<file path="src/rtl/sagu_missq.sv">
// Store-AGU miss replay queue: parks DTLB-missed stores until a matching refill
// or a timeout, then replays them to the AGU ahead of new scheduler issue.
module sagu_missq #(
    parameter int DEPTH      = 4,
    parameter int ADDR_WIDTH = 64,
    parameter int PAGE_SHIFT = 13,
    parameter int OP_WIDTH   = 13,
    parameter int REG_WIDTH  = 9,
    parameter int TIMEOUT    = 63
) (
    input  logic                         clk,
    input  logic                         rst,
    input  logic                         in_en,
    input  logic [ADDR_WIDTH-1:0]        in_addr,
    input  logic [OP_WIDTH-1:0]          in_op,
    input  logic [REG_WIDTH-1:0]         in_regno,
    input  logic [8:0]                   in_LSQ,
    input  logic [9:0]                   in_II,
    input  logic [7:0]                   in_WQ,
    input  logic                         in_thread,
    input  logic                         miss_en,
    input  logic [ADDR_WIDTH-1:0]        miss_addr,
    input  logic [OP_WIDTH-1:0]          miss_op,
    input  logic [REG_WIDTH-1:0]         miss_regno,
    input  logic [8:0]                   miss_LSQ,
    input  logic [9:0]                   miss_II,
    input  logic [7:0]                   miss_WQ,
    input  logic                         miss_thread,
    input  logic                         fill_en,
    input  logic [ADDR_WIDTH-PAGE_SHIFT-1:0] fill_page,
    input  logic                         except,
    input  logic                         except_thread,
    output logic                         out_en,
    output logic [ADDR_WIDTH-1:0]        out_addr,
    output logic [OP_WIDTH-1:0]          out_op,
    output logic [REG_WIDTH-1:0]         out_regno,
    output logic [8:0]                   out_LSQ,
    output logic [9:0]                   out_II,
    output logic [7:0]                   out_WQ,
    output logic                         out_thread,
    output logic                         out_replay,
    output logic                         doStall,
    output logic                         full,
    output logic                         ovf_err
);

    localparam int PW = ADDR_WIDTH - PAGE_SHIFT;
    localparam int IW = (DEPTH > 1) ? $clog2(DEPTH) : 1;
    localparam int CW = $clog2(DEPTH + 1);
    localparam logic [7:0] TO_M1 = 8'(TIMEOUT - 1);

    typedef struct packed {
        logic [ADDR_WIDTH-1:0] addr;
        logic [OP_WIDTH-1:0]   op;
        logic [REG_WIDTH-1:0]  regno;
        logic [8:0]            lsq;
        logic [9:0]            ii;
        logic [7:0]            wq;
        logic                  thread;
    } op_t;

    typedef enum logic [1:0] {
        ST_FREE  = 2'd0,
        ST_WAIT  = 2'd1,
        ST_READY = 2'd2
    } state_e;

    state_e      state_q [DEPTH];
    state_e      state_d [DEPTH];
    logic [7:0]  cnt_q   [DEPTH];
    logic [7:0]  cnt_d   [DEPTH];
    op_t         ent_q   [DEPTH];
    op_t         ent_d   [DEPTH];

    op_t         out_q, out_d;
    logic        out_en_q, out_en_d;
    logic        out_replay_q, out_replay_d;
    logic        ovf_q, ovf_d;

    op_t         in_s, miss_s;
    logic        any_ready, any_free;
    logic [IW-1:0] rsel, asel;
    logic [CW-1:0] free_cnt;
    logic [PW-1:0] miss_page;
    logic        flush_miss, flush_rep, flush_in;

    assign in_s   = '{addr: in_addr, op: in_op, regno: in_regno, lsq: in_LSQ,
                      ii: in_II, wq: in_WQ, thread: in_thread};
    assign miss_s = '{addr: miss_addr, op: miss_op, regno: miss_regno, lsq: miss_LSQ,
                      ii: miss_II, wq: miss_WQ, thread: miss_thread};
    assign miss_page = miss_addr[ADDR_WIDTH-1:PAGE_SHIFT];

    // Lowest-index READY entry replays first; lowest-index FREE entry is allocated.
    always_comb begin
        any_ready = 1'b0;
        any_free  = 1'b0;
        rsel      = '0;
        asel      = '0;
        free_cnt  = '0;
        for (int i = DEPTH - 1; i >= 0; i--) begin
            if (state_q[i] == ST_READY) begin
                any_ready = 1'b1;
                rsel      = IW'(i);
            end
            if (state_q[i] == ST_FREE) begin
                any_free = 1'b1;
                asel     = IW'(i);
            end
        end
        for (int i = 0; i < DEPTH; i++) begin
            if (state_q[i] == ST_FREE) free_cnt = free_cnt + CW'(1);
        end
    end

    // Two free entries are held back for stores already in flight in the AGU.
    assign doStall = any_ready | (free_cnt < CW'(2));
    assign full    = (free_cnt == '0);

    assign flush_miss = except && (miss_thread == except_thread);
    assign flush_rep  = except && (ent_q[rsel].thread == except_thread);
    assign flush_in   = except && (in_thread == except_thread);

    always_comb begin
        state_d      = state_q;
        cnt_d        = cnt_q;
        ent_d        = ent_q;
        out_d        = out_q;
        out_en_d     = 1'b0;
        out_replay_d = 1'b0;
        ovf_d        = ovf_q;

        if (any_ready) begin
            if (!flush_rep) begin
                out_d        = ent_q[rsel];
                out_en_d     = 1'b1;
                out_replay_d = 1'b1;
            end
            if (in_en) ovf_d = 1'b1;
        end else if (in_en && !flush_in) begin
            out_d    = in_s;
            out_en_d = 1'b1;
        end

        for (int i = 0; i < DEPTH; i++) begin
            case (state_q[i])
                ST_WAIT: begin
                    if (cnt_q[i] != 8'hFF) cnt_d[i] = cnt_q[i] + 8'd1;
                    if ((fill_en && (ent_q[i].addr[ADDR_WIDTH-1:PAGE_SHIFT] == fill_page)) ||
                        (cnt_q[i] >= TO_M1))
                        state_d[i] = ST_READY;
                end
                ST_READY: begin
                    if (rsel == IW'(i)) state_d[i] = ST_FREE;
                end
                default: ;
            endcase
            // Flush overrides any READY transition made above.
            if (except && (state_q[i] != ST_FREE) && (ent_q[i].thread == except_thread))
                state_d[i] = ST_FREE;
        end

        if (miss_en && !flush_miss) begin
            if (any_free) begin
                state_d[asel] = (fill_en && (fill_page == miss_page)) ? ST_READY : ST_WAIT;
                cnt_d[asel]   = 8'd0;
                ent_d[asel]   = miss_s;
            end else begin
                ovf_d = 1'b1;
            end
        end
    end

    always_ff @(posedge clk) begin
        if (rst) begin
            for (int i = 0; i < DEPTH; i++) begin
                state_q[i] <= ST_FREE;
                cnt_q[i]   <= 8'd0;
            end
            out_q        <= '0;
            out_en_q     <= 1'b0;
            out_replay_q <= 1'b0;
            ovf_q        <= 1'b0;
        end else begin
            for (int i = 0; i < DEPTH; i++) begin
                state_q[i] <= state_d[i];
                cnt_q[i]   <= cnt_d[i];
            end
            out_q        <= out_d;
            out_en_q     <= out_en_d;
            out_replay_q <= out_replay_d;
            ovf_q        <= ovf_d;
        end
    end

    // Entry payloads are qualified by state, so they need no reset.
    always_ff @(posedge clk) begin
        for (int i = 0; i < DEPTH; i++) ent_q[i] <= ent_d[i];
    end

    assign out_en     = out_en_q;
    assign out_replay = out_replay_q;
    assign ovf_err    = ovf_q;
    assign out_addr   = out_q.addr;
    assign out_op     = out_q.op;
    assign out_regno  = out_q.regno;
    assign out_LSQ    = out_q.lsq;
    assign out_II     = out_q.ii;
    assign out_WQ     = out_q.wq;
    assign out_thread = out_q.thread;

endmodule
</file>
<file path="config.mk">
export PLATFORM = asap7
export DESIGN_NAME = sagu_missq
export DESIGN_NICKNAME = d
export VERILOG_FILES = /design/src/rtl/sagu_missq.sv
export SDC_FILE = /design/constraint.sdc
export NUM_CORES = 1
export LEC_CHECK = 0
export ABC_CLOCK_PERIOD_IN_PS = 430
export BUFFER_PORTS_ARGS = -buffer_cell BUFx2_ASAP7_75t_R
export CAP_MARGIN = 20
export CORE_UTILIZATION = 35
export CORNER = TC
export DETAILED_ROUTE_END_ITERATION = 6
export GPL_ROUTABILITY_DRIVEN = 0
export GPL_TIMING_DRIVEN = 1
export PLACE_DENSITY = 0.64
export SLEW_MARGIN = 20
export SYNTH_ARGS = -nofsm -noshare
export SYNTH_HDL_FRONTEND = slang
export SYNTH_SLANG_ARGS = --single-unit
</file>
<file path="constraint.sdc">
# times in ps, capacitances in fF
create_clock -name clk -period 430 [get_ports clk]
set_input_delay 107.5 -clock clk [delete_from_list [all_inputs] [get_ports clk]]
set_output_delay 107.5 -clock clk [all_outputs]
set_load 0.5 [all_outputs]
</file>
* Word-level counts from Yosys, hierarchy flattened
Index checks and enable logic that the tools add are counted.
** Storage, ports and cells
- Memory bits (writable) :: 0
- Memories kept :: 0
- ROM bits :: 0
- Latch bits :: 0
- Logic and storage cells :: 204
- Input bits :: 286
- Output and inout port bits :: 119
- Register bits after elaboration :: 613
** Cells by class
- Bitwise operators :: 6
- Add/sub/neg operators :: 7
- Muxes and demuxes :: 70
- Shifts and indexed selects :: 0
- Order comparisons :: 8
- Reductions and logical operators :: 39
- Multiply operators :: 0
- Divide/modulo/power cells :: 0
- Equal/unequal tests :: 28
** Operators with widths (number)
- 114-bit two-way mux :: 6
- 456-bit bitwise mux :: 1
- 51-bit equality test :: 5
- 114-bit binary-select mux with 2-bit select :: 1
- 114-bit demux with 2-bit select :: 1
- 8-bit two-way mux :: 11
- 32-bit two-way mux :: 2
- 2-bit two-way mux :: 22
- 8-bit by 1-bit adder with 8-bit output, second input constant :: 4
- 32-bit AND :: 1
- 8-bit by 6-bit greater-or-equal comparator with 1-bit output, second input constant :: 4
- 8-bit inequality test, second input constant :: 4
- 32-bit inverter :: 1
- 1-bit logical AND :: 19
- 8-bit demux with 2-bit select :: 1
- 1-bit two-way mux :: 16
- 2-bit one-hot mux with 2 select lines :: 4
- 2-bit equality test, second input constant :: 6
- 2-bit by 1-bit equality test with 1-bit output, second input constant :: 5
- 2-bit zero test :: 5
- 2-bit nonzero test :: 5
- 3-bit by 1-bit adder with 3-bit output, second input constant :: 3
- 3-bit two-way mux :: 3
- 8-bit bitwise mux :: 1
- 14 further kinds :: 27

* Depth between registers and ports, before layout
Gate-level depths: netlist of run 1.
- Depth after elaboration :: 14
- Gate-level depth with buffers :: 12
- Gate-level depth less buffers :: 7

* Worst setup path after synthesis of run 1
OpenSTA, ideal clock, no wires.
- Path type :: input port to flip-flop
- From :: in except_thread
- To :: reg ent_q[88] (netlist name)
- Data arrival time :: 394.4 ps
- Setup slack :: 29.8 ps
- Library setup time :: 5.8 ps
- Stages :: 11
- Cells stage by stage :: BUFx2 -> XOR2x2 -> OAI21x1 -> INVx1 -> AND2x2 -> AND4x1 -> BUFx2 -> BUFx2 -> BUFx2 -> NOR2x1 -> AO21x1
** On the way
- Word-level cells in the longest chain between the ends :: 5
** Ends and longest elaborated chain
- start: declaration :: RTL line 32 : input logic except_thread,
- 1-bit equality test :: RTL line 119 : assign flush_miss = except && (miss_thread == except_thread);
- 1-bit logical AND :: RTL line 119
- 1-bit zero test :: RTL line 162 : if (miss_en && !flush_miss) begin
- 1-bit logical AND :: RTL line 162
- 2-bit AND reduction (no source line)
Every way passes these cells.
A chain may end at the register's enable or synchronous reset.

* Worst setup path in the final report of run 1
- From :: reg state_q[7] (netlist name)
- To :: reg out_q (netlist bit out_addr[37])
** On the way
- Word-level cells in the longest chain between the ends :: 10
** Ends and longest elaborated chain
- start: declaration :: RTL line 68 : state_e state_q [DEPTH];
- start signal: indexed assignment :: RTL line 185 : state_q[i] <= state_d[i];
- 2-bit equality test * :: RTL line 101 : if (state_q[i] == ST_READY) begin
- 2-bit two-way mux :: RTL line 101
- 2-bit inverter with 3-bit output (implied by the code) :: RTL line 120, 134
- 114-bit binary-select mux with 2-bit select :: RTL line 120, 134
- 114-bit two-way mux (implied by the code) (2 in a row) :: RTL line 134 : out_d = ent_q[rsel];
- 1-bit equality test :: RTL line 120 : assign flush_rep = except && (ent_q[rsel].thread == except_thread);
- 1-bit logical AND :: RTL line 120
- 2-bit inequality test (no source line)
- 2-bit AND reduction (no source line)
- end signal: assignment :: RTL line 188 : out_q <= out_d;
- end: declaration :: RTL line 75 : op_t out_q, out_d;
Mark *: on every way between the ends. The rest lies on a longest branch, timed or not. The select of a mux whose other input is x is not followed.

==> results.toml, run 1 <==
[status]
outcome = "completed"

[clocking]
tritoncts.num_buffers = 37
clk_latency_ps = 100
clk_pin_slew_worst_paths_ps = 23
root_buffer = "BUFx8"
cts_tree = "done"
cts.sinks = 613
cts_max_level = 2
ctsHoldBuffers = 0
cts_buffer_depth = 3

[yosys]
seq_area_frac_synth_pct = 37.2
syn_nets = 3956
synth_cell_types = 38
syn-cell-area_um2 = 481
synth_top_area_share_pct = 37.2
syn_area_per_cell_um2 = 0.131
yosys-top-cells-area = "DFFHQNx1 37%, AO21x1 11%, NOR2x1 11%"
ys_async_sr_fraction_pct = 0
synth-main-ff-cell = "DFFHQNx1"
yosysWarnings = 1
ys_ff_latch = 613
syn_inst = 3670
yosysTopAreaCell = "DFFHQNx1"

[power_and_ir_drop]
finalPower_mw = 5.21
power_density_nw_per_um2 = 9880
p_leak_nw = 457
ir_drop_mv = 3.95

[routing]
num_vias = 35988
drtIter0Drc = 740
routed_via_density = 8.39
drcViolationCount = 0
wire_per_inst_um = 3.42
drtPass1Iterations = 5
wl_um = 14700
ant_nets = 0

[final_layout]
final_nets = 4211
areaGrowthSynthToFinish_pct = 9.78
diodes = 0
final_cells = 4289
drive_above_1_share_pct = 30.3

[floorplan]
rows = 136
die_y_um = 39.1
ios = 405
core_area_um2 = 1360
start_util_pct = 35.4
die_w_um = 39.1
die-area_um2 = 1530

[critical_path]
cp_max_fo = 92
crit_path_end = "out_addr[37]$_SDFFE_PP0P_"
startpoint_type = "flip-flop"
critPathKind = "reg -> reg"
crit_required_ps = 518
reg2reg_depth = 9
r2r_setup_slack_ps = 5
end_kind = "flip-flop"
r2r-start = "state_q[7]$_SDFF_PP0_"
crit_path_start = "state_q[7]$_SDFF_PP0_"
cp.arrival_ps = 513
regToRegEndpoint = "out_addr[37]$_SDFFE_PP0P_"

[run]
cap_violations = 0

[global_route]
grt_usage_pct = 11.0
grt_max_degree = 117
grt_pass1_wl_um = 20600
grt_pass1_vias = 31295
grt.overflow.total = 0

[timing]
skew_ps = 10.4
worst_pin_slew_ps = 242
setup_viol = 0
rsz0062_at_grt = "no"
max_freq_ghz = 2.35
post-route-period-util_pct = 98.8
timing.setup.tns_ps = 0
min_period_ps = 425
slew_viol_final = 0
slew_headroom_pct = 24.5
finalHoldViolations = 0
fin_ws_ps = 5.12

[place]
dpl.hpwl_um = 10700
dpl.cell_count = 4215
dpl_worst_slack_ps = 4.88
port_buffers = 404

[hold_path]
min_path_type = "in -> reg"
## routing by layer
layer	GRT usage, %	routed length, µm	vias to the layer above	share of wire, %
M1	-	-	13225	-
M2	25.0	5320	19742	36
M3	21.3	6670	2608	46
M4	4.86	1980	397	14
M5	2.97	663	14	4.5
M6	0.0121	15	2	0.10
M7	0.0399	5	-	0.034
## state kept, by name (all words and copies together) (netlist names)
register / cells
ent_q: 456
out_addr: 64
cnt_q: 32
out_op: 13
out_II: 10
out_LSQ: 9
out_regno: 9
out_WQ: 8
state_q: 8
out_en: 1
out_replay: 1
out_thread: 1
ovf_err: 1
## synth_stat cells (all sizes together), types with 3 or more instances
master  count
AO21      643
DFFHQN    613
NOR2      586
BUF       331
INV       208
NAND2     130
OA211     123
AND3      111
XNOR2     106
OA31      104
OR2       104
OAI21      77
OR3        75
OR4        62
AOI211     57
AO32       55
AOI21      46
AO22       41
OAI22      39
AND2       33
XOR2       31
OR5        24
AO221      21
OA222      21
OA21       18
NOR3        4
AND4        3
## layout make-up
type,count,area [µm²]
fillers,6532,831
inverters,208,9.20
clock inverters,8,1.22
multi-input cells,2518,268
well taps,341,9.94
flip-flops and latches,613,179
clock buffers,54,13.8
repair buffers,547,46.6
## metrics by stage
stage | cell area (µm²) | hold slack [ps] | utilization (%)
floorplan | 481 | 58.8 | -
global placement | 511 | 61.2 | 37.6
finish | 528 | 31.0 | 38.8
global route | 528 | 24.6 | 38.8
detailed placement | 511 | 62.4 | 37.6
CTS | 527 | 24.0 | 38.8
## critical path: stages, from the launching register on
cell and delay [ps]:
DFFHQNx1 57, INVx2 21, AOI22x1 18, BUFx3 29, NAND2x1 33, BUFx24 40
AOI211x1 61, AO21x1 36, OA211x2 33, AO21x2 25
## cell families (layout without fill, tap and decap cells)
group / count (synthesis) / count (layout) / synth area share, %
adders and majority gates: 1 / 1 / 0.0273
buffers and inverters: 539 / 817 / 7.05
DFF: 613 / 613 / 37.2
xor gates and xnor gates: 137 / 137 / 4.57
and+or+nand+nor: 1133 / 1133 / 21.1
AOI/OAI and AO/OA: 1247 / 1247 / 30.1
## timing repair
action	4_1_cts	5_1_grt
setup endpoints to repair	2	91
pin swaps	1	28
gates resized for setup	3	2
hold endpoints to repair	0	0
setup buffers	3	9
## worst min path at each step
| stage | endpoint | startpoint | depth (start not counted) |
|---|---|---|---|
| 2_1_floorplan | cnt_q[7]$_SDFF_PP0_ | cnt_q[7]$_SDFF_PP0_ | 1 |
| 3_3_place_gp | cnt_q[7]$_SDFF_PP0_ | cnt_q[7]$_SDFF_PP0_ | 1 |
| 3_5_place_dp | cnt_q[7]$_SDFF_PP0_ | cnt_q[7]$_SDFF_PP0_ | 1 |
| 4_1_cts | ent_q[354]$_DFFE_PP_ | miss_II[3] | 2 |
| 5_1_grt | ent_q[349]$_DFFE_PP_ | miss_WQ[6] | 2 |
| 6_report | ent_q[392]$_DFFE_PP_ | miss_addr[0] | 2 |
## layout by cell type (no fill, tap or decap), types with 33 or more instances in the layout
cell type,instances
AND2x2,33
AND3x1,111
AO21x1,608
AO21x2,35
AO22x1,40
AO32x1,55
AOI211x1,57
AOI21x1,46
BUFx2,409
BUFx3,92
BUFx6f,38
DFFHQNx1,613
INVx1,202
NAND2x1,128
NOR2x1,586
OA211x2,123
OA31x2,104
OAI21x1,77
OAI22x1,39
OR2x2,104
OR3x1,75
OR4x1,62
XNOR2x2,106
## report_power, final
group / internal (mW) / total, mW / switching (mW)
clock: 0.678 / 1.31 / 0.627
combinational: 0.732 / 1.24 / 0.508
sequential: 2.28 / 2.67 / 0.384
total: 3.69 / 5.21 / 1.52
No activity file was read; power rests on OpenSTA's default activity.
==> inputs of run 2 (changes only) <==
--- a/config.mk
+++ b/config.mk
@@ -13,5 +13,5 @@
 export DETAILED_ROUTE_END_ITERATION = 6
 export GPL_ROUTABILITY_DRIVEN = 0
-export GPL_TIMING_DRIVEN = 1
+export GPL_TIMING_DRIVEN = 0
 export PLACE_DENSITY = 0.64
 export SLEW_MARGIN = 20
==> constraint.sdc (replaced) <==
# times in ps, capacitances in fF
create_clock -name clk -period 430 [get_ports clk]
set_input_delay 107.5 -clock clk [delete_from_list [all_inputs] [get_ports clk]]
set_output_delay 107.5 -clock clk [all_outputs]
set_load 10 [all_outputs]
==> run 2 against run 1 <==
Effect of this change: via count up 6.2%; clock power increased by 5%; flip-flop and latch count did not move; largest cell class unchanged; largest power group unchanged.
==> results.toml, run 2 (synthesis results as in run 1) <==
[floorplan]
core_area_um2 = 1360
die-area_um2 = 1530
rows = 136
ios = 405
start_util_pct = 35.4
die_w_um = 39.1
die_y_um = 39.1

[hold_path]
hold_path_end = "ent_q[395]$_DFFE_PP_"
min_path_type = "in -> reg"
whs_path_depth = 2
hp-start = "miss_addr[3]"

[critical_path]
startpoint_type = "flip-flop"
cp_max_fo = 3
end_kind = "output port"
r2r_setup_slack_ps = 10
regToRegEndpoint = "out_WQ[2]$_SDFFE_PP0P_"
crit_required_ps = 323
cp.arrival_ps = 320
r2r-start = "state_q[5]$_SDFF_PP0_"
critPathKind = "reg -> out"
reg2reg_depth = 11

[final_layout]
drive_above_1_share_pct = 33.3
fill_cells = 6640
areaGrowthSynthToFinish_pct = 11.7
final_cells = 4460
largest_register_ffs = 456
final_cell_mix = "643 x BUFx2, 611 x DFFHQNx1, 609 x AO21x1"
final_nets = 4377
largest-register = "ent_q"
final_common_cell = "BUFx2"
diodes = 0

[routing]
drtIter0Drc = 853
ant_nets = 0
routed_via_density = 8.57
drtPass1Iterations = 4
wl_um = 16600
drcViolationCount = 0
num_vias = 38214
wire_per_inst_um = 3.72

[timing]
rsz0062_at_grt = "yes"
worst_pin_slew_ps = 108
slew_headroom_pct = 66.3
slew_viol_final = 0
fin_ws_ps = 2.54
skew_ps = 12.5
finalHoldViolations = 0
post-route-period-util_pct = 99.4
min_period_ps = 427
max_freq_ghz = 2.34
setup_viol = 0

[global_route]
grt.overflow.total = 0
grt_pass1_vias = 32959
grt_max_degree = 24
grt_usage_pct = 12.5
grt_pass1_wl_um = 22500

[clocking]
cts.sinks = 613
root_buffer = "BUFx8"
clk_latency_ps = 101
clk_pin_slew_worst_paths_ps = 20
cts_tree = "done"
cts_buffer_depth = 3
tritoncts.num_buffers = 37
cts_max_level = 2
ctsHoldBuffers = 0

[place]
dpl_worst_slack_ps = -113
port_buffers = 364
dpl.cell_count = 4375
dpl.hpwl_um = 12900

[power_and_ir_drop]
ir_drop_mv = 5.56
p_leak_nw = 466
power_density_nw_per_um2 = 10000
finalPower_mw = 5.39

[run]
cap_violations = 0

[status]
outcome = "completed"
## run 2: cell types whose count changed in the layout (fill, tap and decap cells not counted), moves of 3 or more
cell,delta
BUFx3,-39
BUFx10,-9
BUFx24,-3
BUFx6f,-29
INVx5,+3
BUFx2,+234
BUFx4f,+13
## run 2: per-layer routing
layer  global-route usage (%)  up-vias  share of wire, %  wire (µm)
M7                          0        -                 0          0
M6                      0.322        0              0.37         61
M4                       5.18      466                14       2270
M1                          -    13561                 -          -
M3                       24.0     3170                45       7500
M5                       3.65       24               4.7        775
M2                       28.1    20993                36       6000
## run 2: worst max-delay path by stage
stage,from,cells past startpoint,end
final,state_q[5]$_SDFF_PP0_,6,doStall
after global routing,state_q[5]$_SDFF_PP0_,6,doStall
after CTS,state_q[6]$_SDFF_PP0_,7,doStall
after detailed placement,state_q[1]$_SDFF_PP0_,8,doStall
after global placement,state_q[1]$_SDFF_PP0_,8,doStall
after floorplan,state_q[5]$_SDFF_PP0_,7,doStall
## run 2: repair_timing
item,4_1_cts,5_1_grt
setup buffers,20,1
gates resized for setup,35,30
gates cloned,0,1
endpoints found under the setup margin,117,106
pin swaps,7,4
## run 2: stage by stage
step                utilization (%)  area (µm²)  hold slack, ps  TNS, ps
CTS                            39.5         536            28.2    -15.2
global route                   39.5         537            26.4    -10.6
finish                         39.5         537            31.5        0
detailed placement             38.1         517            64.5   -10794
global placement               38.1         517            61.8    -9886
floorplan                         -         481            58.8        0
## run 2: critical path: stages, from the launching register on
cell and delay, ps:
DFFHQNx1 60, INVx2 14, AOI22x1 24, NAND3x1 26, BUFx12f 25, AO221x2 42
BUFx6f 27
## run 2: report_power, final
group	switching (mW)	internal, mW
logic	0.605	0.730
clock network	0.650	0.723
registers	0.397	2.28
total	1.65	3.74
## run 2: layout make-up
type	count	area, µm²	share of cell area [%]
Inverter	208	9.19	1.71
Clock buffer	56	14.6	2.72
Tap cell	341	9.94	1.85
Clock inverter	11	1.76	0.329
Sequential cell	613	179	33.3
Multi-Input combinational cell	2518	268	50.0
Timing Repair Buffer	386	28.7	5.34
Buffer	327	25.5	4.75
